### src/rtl/freq_meas_seq_if.sv
// Host-side request/result bundle of the frequency measurement sequencer.
// The host drives requests and control; the sequencer returns status and results.
interface freq_meas_seq_if;
  logic        req_i;
  logic        cont_i;
  logic        abort_i;
  logic        busy;
  logic        res_valid;
  logic [11:0] result;
  logic        err;

  modport master (
    output req_i, cont_i, abort_i,
    input  busy, res_valid, result, err
  );

  modport slave (
    input  req_i, cont_i, abort_i,
    output busy, res_valid, result, err
  );
endinterface

### src/rtl/freq_meas_seq.sv
// Measurement sequencer: clears, runs and samples a frequency-to-digital converter.
// Optional averaging of 2**AVG_LOG2 conversions is enabled by defining FTD_AVG_EN.
module freq_meas_seq #(
  parameter int CLR_CYCLES  = 4,
  parameter int TIMEOUT     = 65535,
  parameter int SYNC_STAGES = 2,
  parameter int SETTLE      = 2,
  parameter int AVG_LOG2    = 2
) (
  input  logic           clk,
  input  logic           rst,
  freq_meas_seq_if.slave host,
  output logic           meas_start,
  input  logic           meas_done,
  input  logic [11:0]    meas_data
);

  if (CLR_CYCLES < 1 || SYNC_STAGES < 2 || SETTLE < 1 || TIMEOUT < 1 || AVG_LOG2 < 0) begin : g_bad_params
    $error("freq_meas_seq: illegal parameter value");
  end

  localparam logic [15:0] CLR_LAST    = 16'(CLR_CYCLES - 1);
  localparam logic [15:0] TO_LAST     = 16'(TIMEOUT - 1);
  localparam logic [15:0] SETTLE_LAST = 16'(SETTLE - 1);

  typedef enum logic [2:0] {
    ST_IDLE,
    ST_CLEAR,
    ST_RUN,
    ST_SETTLE,
    ST_CAPTURE
  } state_t;

  state_t                   state;
  logic [15:0]              cnt;
  logic [SYNC_STAGES-1:0]   sync;
  logic                     done_s;

`ifdef FTD_AVG_EN
  localparam int ACC_W = 12 + AVG_LOG2;
  localparam logic [AVG_LOG2:0] LAST_SAMPLE = (AVG_LOG2 + 1)'((1 << AVG_LOG2) - 1);

  logic [ACC_W-1:0]  acc;
  logic [ACC_W-1:0]  acc_sum;
  logic [AVG_LOG2:0] nsamp;

  assign acc_sum = acc + ACC_W'(meas_data);
`endif

  // meas_done is asynchronous; the chain is held clear while the converter is held in clear
  always_ff @(posedge clk or posedge rst) begin
    if (rst) begin
      sync <= '0;
    end else if (!meas_start) begin
      sync <= '0;
    end else begin
      sync <= {sync[SYNC_STAGES-2:0], meas_done};
    end
  end

  assign done_s = sync[SYNC_STAGES-1];

  always_ff @(posedge clk or posedge rst) begin
    if (rst) begin
      state          <= ST_IDLE;
      cnt            <= '0;
      meas_start     <= 1'b0;
      host.busy      <= 1'b0;
      host.res_valid <= 1'b0;
      host.result    <= '0;
      host.err       <= 1'b0;
`ifdef FTD_AVG_EN
      acc            <= '0;
      nsamp          <= '0;
`endif
    end else begin
      host.res_valid <= 1'b0;
      if (host.abort_i) begin
        state      <= ST_IDLE;
        cnt        <= '0;
        meas_start <= 1'b0;
        host.busy  <= 1'b0;
`ifdef FTD_AVG_EN
        acc        <= '0;
        nsamp      <= '0;
`endif
      end else begin
        case (state)
          ST_IDLE: begin
            if (host.req_i) begin
              state     <= ST_CLEAR;
              cnt       <= '0;
              host.busy <= 1'b1;
              host.err  <= 1'b0;
`ifdef FTD_AVG_EN
              acc       <= '0;
              nsamp     <= '0;
`endif
            end
          end
          ST_CLEAR: begin
            if (cnt == CLR_LAST) begin
              state      <= ST_RUN;
              cnt        <= '0;
              meas_start <= 1'b1;
            end else begin
              cnt <= cnt + 16'd1;
            end
          end
          // A done seen on the last allowed cycle still counts as a valid conversion
          ST_RUN: begin
            if (done_s) begin
              state <= ST_SETTLE;
              cnt   <= '0;
            end else if (cnt == TO_LAST) begin
              state      <= ST_IDLE;
              cnt        <= '0;
              meas_start <= 1'b0;
              host.busy  <= 1'b0;
              host.err   <= 1'b1;
`ifdef FTD_AVG_EN
              acc        <= '0;
              nsamp      <= '0;
`endif
            end else begin
              cnt <= cnt + 16'd1;
            end
          end
          ST_SETTLE: begin
            if (cnt == SETTLE_LAST) begin
              state <= ST_CAPTURE;
              cnt   <= '0;
            end else begin
              cnt <= cnt + 16'd1;
            end
          end
          // meas_start stays high through CAPTURE so meas_data is still frozen when sampled
          ST_CAPTURE: begin
            cnt        <= '0;
            meas_start <= 1'b0;
`ifdef FTD_AVG_EN
            if (nsamp == LAST_SAMPLE) begin
              host.result    <= acc_sum[ACC_W-1:AVG_LOG2];
              host.res_valid <= 1'b1;
              acc            <= '0;
              nsamp          <= '0;
              state          <= host.cont_i ? ST_CLEAR : ST_IDLE;
              host.busy      <= host.cont_i;
            end else begin
              acc   <= acc_sum;
              nsamp <= nsamp + 1'b1;
              state <= ST_CLEAR;
            end
`else
            host.result    <= meas_data;
            host.res_valid <= 1'b1;
            state          <= host.cont_i ? ST_CLEAR : ST_IDLE;
            host.busy      <= host.cont_i;
`endif
          end
          default: begin
            state      <= ST_IDLE;
            cnt        <= '0;
            meas_start <= 1'b0;
            host.busy  <= 1'b0;
          end
        endcase
      end
    end
  end

endmodule

### src/flat_wrapper.sv
// flat-port wrapper written by rule: the top's interface ports become plain ports
module freq_meas_seq_flat 
#(
  parameter int CLR_CYCLES  = 4,
  parameter int TIMEOUT     = 65535,
  parameter int SYNC_STAGES = 2,
  parameter int SETTLE      = 2,
  parameter int AVG_LOG2    = 2
)
  (clk, rst, meas_start, meas_done, meas_data, host_req_i, host_cont_i, host_abort_i, host_busy, host_res_valid, host_result, host_err);
  freq_meas_seq_if host_i ();
  input  logic clk;
  input  logic rst;
  output logic meas_start;
  input  logic meas_done;
  input  logic [11:0] meas_data;
  input wire logic [$bits(host_i.req_i)-1:0] host_req_i;
  input wire logic [$bits(host_i.cont_i)-1:0] host_cont_i;
  input wire logic [$bits(host_i.abort_i)-1:0] host_abort_i;
  output wire logic [$bits(host_i.busy)-1:0] host_busy;
  output wire logic [$bits(host_i.res_valid)-1:0] host_res_valid;
  output wire logic [$bits(host_i.result)-1:0] host_result;
  output wire logic [$bits(host_i.err)-1:0] host_err;
  assign host_i.req_i = host_req_i;
  assign host_i.cont_i = host_cont_i;
  assign host_i.abort_i = host_abort_i;
  assign host_busy = host_i.busy;
  assign host_res_valid = host_i.res_valid;
  assign host_result = host_i.result;
  assign host_err = host_i.err;
  freq_meas_seq #(.CLR_CYCLES(CLR_CYCLES), .TIMEOUT(TIMEOUT), .SYNC_STAGES(SYNC_STAGES), .SETTLE(SETTLE), .AVG_LOG2(AVG_LOG2)) u_core (.clk(clk), .rst(rst), .host(host_i), .meas_start(meas_start), .meas_done(meas_done), .meas_data(meas_data));
endmodule
### config.mk
export PLATFORM = ihp-sg13g2
export DESIGN_NAME = freq_meas_seq_flat
export DESIGN_NICKNAME = d
export VERILOG_FILES = /design/src/rtl/freq_meas_seq_if.sv /design/src/rtl/freq_meas_seq.sv /design/src/flat_wrapper.sv
export SDC_FILE = /design/constraint.sdc
export NUM_CORES = 1
export LEC_CHECK = 0
export BUFFER_PORTS_ARGS = -buffer_cell sg13g2_buf_2
export CAP_MARGIN = 10
export CORE_ASPECT_RATIO = 0.7
export CORE_MARGIN = 25
export CORE_UTILIZATION = 60
export CTS_BUF_LIST = sg13g2_buf_4 sg13g2_buf_8 sg13g2_buf_16
export DETAILED_ROUTE_END_ITERATION = 12
export PLACE_DENSITY = 0.95
export REMOVE_ABC_BUFFERS = 1
export SLEW_MARGIN = 20
export SYNTH_ARGS = -nofsm -noshare
export SYNTH_HDL_FRONTEND = slang
export SYNTH_SLANG_ARGS = --single-unit
export TNS_END_PERCENT = 10
### constraint.sdc
create_clock -name clk -period 2.45 [get_ports clk]
set_clock_uncertainty 0.05 [all_clocks]
set_input_delay 0.6125 -clock clk [delete_from_list [all_inputs] [get_ports clk]]
set_output_delay 0.6125 -clock clk [all_outputs]
set_load 0.02 [all_outputs]
Word-level counts from Yosys, hierarchy flattened --
Cells that the tools add are included.
Word-level totals: RAM bits 0, word-level logic and storage cells 67, flip-flop bits (word level) 37, input port bits 18, memory bits (read-only) 0, memories 0, latch bits 0
Operators by class: reduce and logical (&&, ||, !) cells 9, $mul 0, div/mod/pow operators 0, bitwise logic cells 1, $lt $le $gt $ge 0, equal/unequal tests 18, add/subtract/negate cells 1, muxes and demuxes 30, shifts and indexed selects 0
Operators with widths (number):
- $mux W16 | 6
- $pmux W16 S4 | 1
- $mux W3 | 6
- $add A16 B1 Y16 const B | 1
- $eq A16 B1 Y1 const B | 1
- $eq A16 B16 Y1 const B | 1
- $eq A16 B2 Y1 const B | 1
- $pmux W3 S5 | 1
- $mux W1 | 12
- $reduce_and A4 Y1 | 3
- $ne A3 B2 Y1 const B | 3
- $eq A3 B2 Y1 const B | 2
- $ne A2 B1 Y1 const B | 3
- $ne A3 B3 Y1 const B | 2
- $reduce_and A5 Y1 | 1
- $ne A2 B2 Y1 const B | 2
- $ne A4 B2 Y1 const B | 1
- $pmux W1 S4 | 1
- $reduce_or A2 Y1 | 2
- $eq A3 B1 Y1 const B | 1
- $eq A3 B3 Y1 const B | 1
- $logic_not A3 Y1 | 1
- $pmux W1 S3 | 1
- $mux W2 | 1
- 4 further kinds | 4

Depth between registers and ports, before layout --
Gate-level depths: netlist of run 1.
depth in word-level cells 5, mapped depth 7, mapped depth without buffers 5

Worst setup path after synthesis of run 1 --
No wires, ideal clock.
path type input-to-reg, start in host_abort_i, end reg, netlist name u_core.host.busy, arrival time 1.378 ns, stages 6, buffers on the path 1, required time 2.278 ns, library setup time 0.122 ns, slack 0.900 ns, cells stage by stage nor3_1 > and2_1 > buf_2 > nor2_1 > o21ai_1 > mux2_1
Between the ends: cells in the longest elaborated chain, start to end 2, elaborated cells on any way between the ends 6, those cells by class eq/ne (4); mux (1); reduce/logical (1)
Ends and longest elaborated chain:
- start, declared | line flat_wrapper.sv:19 | input wire logic [$bits(host_i.abort_i)-1:0] host_abort_i;
- $ne A3 B3 Y1 (no line), or another cell as far along
- $reduce_and A4 Y1 (no line)
Several ways; a longest one is shown, not always the timed one. A chain may end at the register's enable or synchronous reset.

Worst setup path in the final report of run 1 --
start reg u_core.cnt[10], end reg u_core.cnt[12]
Between the ends: cells in the longest elaborated chain, start to end 5, elaborated cells on any way between the ends 10, those cells by class add/sub (1); eq/ne (3); mux (6)
Ends and longest elaborated chain:
- start, declared | line freq_meas_seq.sv:35 | logic [15:0] cnt;
- start signal, assigned | line freq_meas_seq.sv:107 | cnt <= cnt + 16'd1;
- start signal, assigned | line freq_meas_seq.sv:126 | cnt <= cnt + 16'd1;
- start signal, assigned | line freq_meas_seq.sv:134 | cnt <= cnt + 16'd1;
- $add A16 B1 Y16 or $eq A16 B16 Y1 (tied branches)
- $mux W16 | line freq_meas_seq.sv:115 | end else if (cnt == TO_LAST) begin
- $mux W16 | line freq_meas_seq.sv:112 | if (done_s) begin
- $pmux W16 S4 (*) | line freq_meas_seq.sv:88 | case (state)
- $mux W16 (*) | line freq_meas_seq.sv:78 | if (host.abort_i) begin
Mark *: on every way between the ends. The rest lies on a longest branch, timed or not.

==> run_results.csv, run 1 <==
group,metric,value,unit
final_layout,drive_gt1_share,19.0,%
sta,min_period,1.67,ns
setup_path,slowest_delay,0.34,ns
synthesis,synth_top_area_share,51.3,%
placed_design,place_area,3860,um^2
routing,viasPerCell,6.54,
synthesis,ys.warnings.count,1,
synthesis,avgSynthCellArea,17.6,um^2
power_and_ir_drop,power.density,313,nW/um^2
routing,drc,0,
die,pin_count,34,
setup_path,cp-end-kind,"flip-flop",
clock_tree,cts_tree,"done",
placed_design,placedCellCount,240,
setup_path,crit_family,"simple AND/OR/NAND/NOR gates",
sta,worstMarginPinSlew,0.349,ns
setup_path,worstPathCellList,"and4_2, nand3_1, o21ai_1, and2_1, buf_1, a21oi_1",
sta,slew_viol_final,0,
synthesis,syn-instance-count,201,
synthesis,yosys.area.top_type,"dfrbpq_1",
final_layout,fillers,253,
setup_path,crit_required,2.50,ns
setup_path,arrival,1.72,ns
sta,fin_crit_sh,68.1,%
die,coreArea,5520,um^2
final_layout,multi_input_area,1600,um^2
synthesis,ys_top_cells_by_area,"dfrbpq_1 51%, mux2_1 7.2%, a21oi_1 3.8%, xor2_1 3.7%, and2_1 3.3%",
sta,drv_fanout,0,
final_layout,final_cell_mix,"37 x dfrbpq_1, 34 x buf_2, 15 x a21oi_1, 15 x buf_1",
global_routing,grt_pass1_vias,1705,
routing,wl_metal2,3.75,mm
setup_path,critPathSlowestCell,"o21ai_1",
clock_tree,cts_buffers,9,
global_routing,gr-total-overflow,0,
power_and_ir_drop,power,1250,uW
sta,rsz0062_at_grt,"no",
clock_tree,cts_hold_buf,0,
routing,route.metal3.wl,3.01,mm
die,initial_core_util,64.1,%
die,die_h,114,um
power_and_ir_drop,peakVddDrop,4050,uV
setup_path,start_kind,"flip-flop",
synthesis,netlist_area,3540,um^2
setup_path,path_max_fanout,8,
final_layout,diodes,0,
sta,max_freq,599,MHz
sta,setup_violations,0,
die,die_x,142,um
final_layout,area_delta_synth_final,13.3,%
power_and_ir_drop,p_leak,0.117,uW
setup_path,worst-path-buf-inv,1,
synthesis,synth-seq-cells,37,
final_layout,stdcell_count,252,
clock_tree,clock_latency,0.23,ns
placed_design,dp_hpwl,5.20,mm
final_layout,num-nets-final,269,
routing,ant_nets,0,
worst_hold_path,holdCritPathClass,"flip-flop to flip-flop",
global_routing,grt_max_degree,9,
synthesis,ys_seq_area_share,51.3,%
die,nWellTaps,0,
routing,metal4WireLength,192,um
clock_tree,cts_max_level,3,
sta,worst_hold_slack,0.213,ns
global_routing,antenna_found_initial,0,
placed_design,routabilityCongestion,0.480,
run,maxCapViolCount,0,
sta,hold_violations,0,
die,num_rows,16,
clock_tree,cts-resized-gates,0,
routing,wl_per_cell,27.6,um
global_routing,grt_pass1_wl,10.9,mm
clock_tree,numClockSinks,37,
clock_tree,clk_pin_slew,0.04,ns
clock_tree,cts-root-buf,"buf_4",
sta,relSlewSlack,86.1,%
routing,drt-total-wl,6.95,mm
run_status,outcome,"finished, final reports clean",
global_routing,track_usage,6.18,%
sta,tns,0,ns
final_layout,regArea,1810,um^2
routing,vias,1648,
clock_tree,cts_setup_buffers,0,
synthesis,synth.distinct_cells,30,
placed_design,portBuffers,33,
final_layout,final_common_cell,"dfrbpq_1",
routing,drtPass1Iterations,4,
routing,drt_iter0_markers,187,
clock_tree,cts_buffer_depth,2,
synthesis,synthFlopType,"dfrbpq_1",
setup_path,critPathKind,"flip-flop to flip-flop",
die,die_area,16200,um^2
final_layout,fin_area,4010,um^2
final timing paths:
check | depth (start not counted) | endpoint | from | slack, ns
min in group asynchronous | 2 | u_core.host.result[3]$_DFFE_PP0P_ | rst | 0.65
setup / recovery | 6 | u_core.cnt[12]$_DFFE_PP0P_ | u_core.cnt[10]$_DFFE_PP0P_ | 0.78
setup reg to reg | 6 | u_core.cnt[12]$_DFFE_PP0P_ | u_core.cnt[10]$_DFFE_PP0P_ | 0.78
max in group asynchronous | 4 | u_core.cnt[8]$_DFFE_PP0P_ | rst | 1.17
hold / removal | 1 | u_core.sync[1]$_DFF_PP0_ | u_core.sync[0]$_DFF_PP0_ | 0.21
hold reg to reg | 1 | u_core.sync[1]$_DFF_PP0_ | u_core.sync[0]$_DFF_PP0_ | 0.21
registers in the layout, indices dropped and copies added, names as in the netlist:
register / count
u_core.meas_start: 1
u_core.host.result: 12
u_core.host.err: 1
u_core.sync: 2
u_core.host.res_valid: 1
u_core.cnt: 16
u_core.host.busy: 1
u_core.state: 3
stage by stage:
step / setup WS [ns] / util [%]
2_1_floorplan: 0.915 / -
3_3_place_gp: 0.659 / 70.0
3_5_place_dp: 0.608 / 70.0
4_1_cts: 0.819 / 72.6
5_1_grt: 0.679 / 72.6
6_report: 0.781 / 72.6
synthesized netlist by cell type (6+ instances only):
cell	instances
nand2_1	14
nand3_1	10
xor2_1	9
nor4_1	6
buf_1	6
a22oi_1	6
o21ai_1	7
dfrbpq_1	37
mux2_1	14
nand4_1	7
and2_1	13
a21oi_1	15
nand2b_1	6
nor2_1	11
worst reg2reg max path, stage by stage (launching register included):
cell and delay, ns:
dfrbpq_1 0.23, and4_2 0.22, nand3_1 0.21, o21ai_1 0.34, and2_1 0.20, buf_1 0.18, a21oi_1 0.10
layer usage:
| layer | part of all wire, % | vias to the layer above | track usage [%] |
|---|---|---|---|
| Metal1 | - | 841 | - |
| Metal2 | 54 | 757 | 16.0 |
| Metal3 | 43 | 50 | 9.45 |
| Metal4 | 2.8 | 0 | 0.118 |
| Metal5 | 0 | - | 0 |
layout make-up:
type                       instances  share of cell area [%]
clock buffer                       9                    3.26
sequential                        37                    45.2
multi-input combinational        149                    40.0
clock inverter                     3                   0.408
timing repair buffer              49                    10.4
inverter                           5                   0.679
power breakdown:
| group | switching [uW] | internal, uW |
|---|---|---|
| sequential | 9.46 | 848 |
| combinational | 71.4 | 45.6 |
| clock | 140 | 138 |
kinds of logic after synthesis:
group / after synthesis / share of synthesized area (%)
simple gates: 88 / 23.1
flops: 37 / 51.3
compound gates: 36 / 10.5
buf+inv: 15 / 3.44
mux: 14 / 7.18
xor+xnor: 11 / 4.52
Note: power is estimated with default switching activity, not from simulation.
==> run 2, diff against run 1 <==
- ABC_AREA: default -> 1
- CORE_UTILIZATION: 60 -> 56
- PLACE_DENSITY: 0.95 -> 0.9
- clock period: 2.45 -> 1.62 ns (I/O delays scaled with it)
==> run_results.csv, run 2 <==
group,metric,value,unit
synthesis,syn-instance-count,229,
clock_tree,cts-resized-gates,0,
final_layout,final_common_cell,"nand2_1",
die,initial_core_util,58.1,%
power_and_ir_drop,p_leak,0.147,uW
routing,metal4WireLength,158,um
setup_path,cp-end-kind,"flip-flop",
sta,max_freq,797,MHz
routing,drtPass1Iterations,4,
synthesis,synth_common_cells,"42 x nand2_1, 37 x dfrbpq_1, 34 x nor2_1, 29 x inv_1, 13 x nor3_1",
synthesis,synth.most_common_cell,"nand2_1",
setup_path,path_max_fanout,7,
power_and_ir_drop,peakVddDrop,4400,uV
clock_tree,numClockSinks,37,
sta,tns,0,ns
synthesis,synth_comb_area_leader,"simple AND/OR/NAND/NOR gates",
final_layout,fillers,290,
final_layout,largestRegisters,"u_core.cnt x16, u_core.host.result x12, u_core.state x3",
clock_tree,cts_tree,"done",
sta,fin_crit_sh,77.5,%
routing,wl_per_cell,23.3,um
final_layout,stdcell_count,281,
power_and_ir_drop,power.density,665,nW/um^2
routing,wl_metal2,3.75,mm
setup_path,crit_family,"simple AND/OR/NAND/NOR gates",
setup_path,crit_required,1.66,ns
setup_path,start_kind,"flip-flop",
global_routing,antenna_found_initial,0,
die,die_x,144,um
final_layout,final_cell_mix,"42 x nand2_1, 37 x dfrbpq_1, 34 x nor2_1, 34 x buf_2, 32 x inv_1",
final_layout,diodes,0,
run_status,outcome,"finished, final reports clean",
clock_tree,cts_hold_buf,0,
power_and_ir_drop,power,2670,uW
routing,drt-total-wl,6.54,mm
routing,ant_nets,0,
die,pin_count,34,
synthesis,yosys.area.top_type,"dfrbpq_1",
routing,viasPerCell,5.68,
placed_design,dp_hpwl,5.37,mm
synthesis,synth.area.mux_share,6.23,%
sta,hold_violations,0,
synthesis,synthFlopType,"dfrbpq_1",
placed_design,portBuffers,33,
global_routing,gr-total-overflow,0,
sta,min_period,1.26,ns
synthesis,ys_seq_area_share,51.9,%
clock_tree,cts_buffers,9,
die,die_h,116,um
power_and_ir_drop,internal_power,1990,uW
die,num_rows,17,
synthesis,ys.warnings.count,1,
setup_path,path_common_cell,"nand2_1",
die,nWellTaps,0,
synthesis,synth-simple-area-share,30.8,%
clock_tree,cts_max_level,3,
routing,routed.top_layer,"Metal4",
die,die_area,16800,um^2
power_and_ir_drop,seq_power_share,60.6,%
placed_design,routabilityCongestion,0.462,
setup_path,worstPathCellList,"inv_1, nor3_2, nand2_1, nor2_2, nand2_1, nand2b_1, nand3_1, o21ai_1",
placed_design,placedCellCount,269,
power_and_ir_drop,p_clk_share,15.3,%
setup_path,worst-path-buf-inv,1,
routing,route.metal3.wl,2.63,mm
sta,setup_violations,0,
power_and_ir_drop,netSwitchingFraction,25.6,%
routing,vias,1597,
sta,rsz0062_at_grt,"no",
sta,slew_viol_final,0,
worst_hold_path,holdCritPathClass,"flip-flop to flip-flop",
power_and_ir_drop,p_comb_share,24.1,%
die,coreArea,6010,um^2
clock_tree,clock_latency,0.22,ns
global_routing,grt_pass1_vias,1699,
final_layout,area_delta_synth_final,14.9,%
synthesis,avgSynthCellArea,15.3,um^2
sta,worst_hold_slack,0.218,ns
synthesis,synth_xor_area_share,0.415,%
global_routing,grt_max_degree,9,
setup_path,critPathKind,"flip-flop to flip-flop",
synthesis,synth.distinct_cells,24,
clock_tree,cts_setup_buffers,0,
routing,drc,0,
clock_tree,cts_buffer_depth,2,
setup_path,slowest_delay,0.27,ns
sta,drv_fanout,0,
setup_path,arrival,1.29,ns
final_layout,drive_gt1_share,23.5,%
routing,drt_iter0_markers,88,
synthesis,synth-seq-cells,37,
clock_tree,clk_pin_slew,0.04,ns
power_and_ir_drop,power.net_switching,684,uW
synthesis,netlist_area,3490,um^2
global_routing,grt_pass1_wl,10.8,mm
global_routing,track_usage,5.57,%
synthesis,synth_compound_area_share,5.14,%
synthesis,ys_top_cells_by_area,"dfrbpq_1 52%, nand2_1 8.7%, nor2_1 7.1%, mux2_1 6.2%, inv_1 4.5%",
final_layout,top_register,"u_core.cnt",
sta,relSlewSlack,88.8,%
run,maxCapViolCount,0,
final_layout,largest_reg_flops,16,
final_layout,num-nets-final,298,
clock_tree,cts-root-buf,"buf_4",
synthesis,synth_top_area_share,51.9,%
setup_path,critPathSlowestCell,"dfrbpq_1",
sta,worstMarginPinSlew,0.282,ns
## run 2: cell count changes in the layout (fill, tap and decap cells not counted), sizes merged, moves of 7 or more
cell   previous run  this run
buf              58        50
nand4             7         0
nand2            14        49
and2             13         1
nor3              5        18
inv               8        35
a21oi            17         9
xor2              9         0
nor2             11        38
## run 2: cells by family after synthesis
family	count (synthesis)
xor gates and xnor gates	1
muxes	12
buffers and inverters	33
and+or+nand+nor	127
AOI/OAI and AO/OA	19
DFF	37
## run 2: stage by stage
step / utilization, % / setup slack (ns) / cell area (um^2)
2_1_floorplan: - / 0.314 / 3490
3_3_place_gp: 64.3 / 0.315 / 3870
3_5_place_dp: 64.3 / 0.251 / 3870
4_1_cts: 66.8 / 0.370 / 4020
5_1_grt: 66.8 / 0.255 / 4020
6_report: 66.8 / 0.365 / 4020
## run 2: cell type report
class	instances	area [um^2]	share of cell area (%)
clock buffers	9	131	3.25
clock inverters	3	16.3	0.407
multi-input cells	159	1490	37.1
inverters	32	183	4.56
flip-flops and latches	37	1810	45.1
repair buffers	41	383	9.53
## run 2: final timing paths
kind                                               end  cells past startpoint                        start  slack (ns)
setup / recovery            u_core.cnt[10]$_DFFE_PP0P_                      8  u_core.state[1]$_DFFE_PP0P_        0.36
hold / removal                u_core.sync[1]$_DFF_PP0_                      2     u_core.sync[0]$_DFF_PP0_        0.22
setup reg to reg            u_core.cnt[10]$_DFFE_PP0P_                      8  u_core.state[1]$_DFFE_PP0P_        0.36
hold reg to reg               u_core.sync[1]$_DFF_PP0_                      2     u_core.sync[0]$_DFF_PP0_        0.22
max in group asynchronous  u_core.state[2]$_DFFE_PP0P_                      4                          rst        0.70
min in group asynchronous    u_core.cnt[1]$_DFFE_PP0P_                      2                          rst        0.47
## run 2: tightest hold or removal path: stages (launching register included)
cell,delay [ns]
dfrbpq_1,0.18
nand2_1,0.04
inv_1,0.03
## run 2: power groups by stage
| stage | clock network, uW | logic [uW] | registers [uW] |
|---|---|---|---|
| floorplan | 0 | 321 | 1700 |
| global placement | 0 | 623 | 1620 |
| detailed placement | 0 | 647 | 1630 |
| CTS | 418 | 650 | 1620 |
| global route | 455 | 709 | 1640 |
| finish | 409 | 643 | 1620 |
## run 2: metal layers
metal / vias up / track usage (%)
Metal5: - / 0
Metal2: 706 / 14.7
Metal3: 29 / 8.30
Metal1: 862 / -
Metal4: 0 / 0.0537
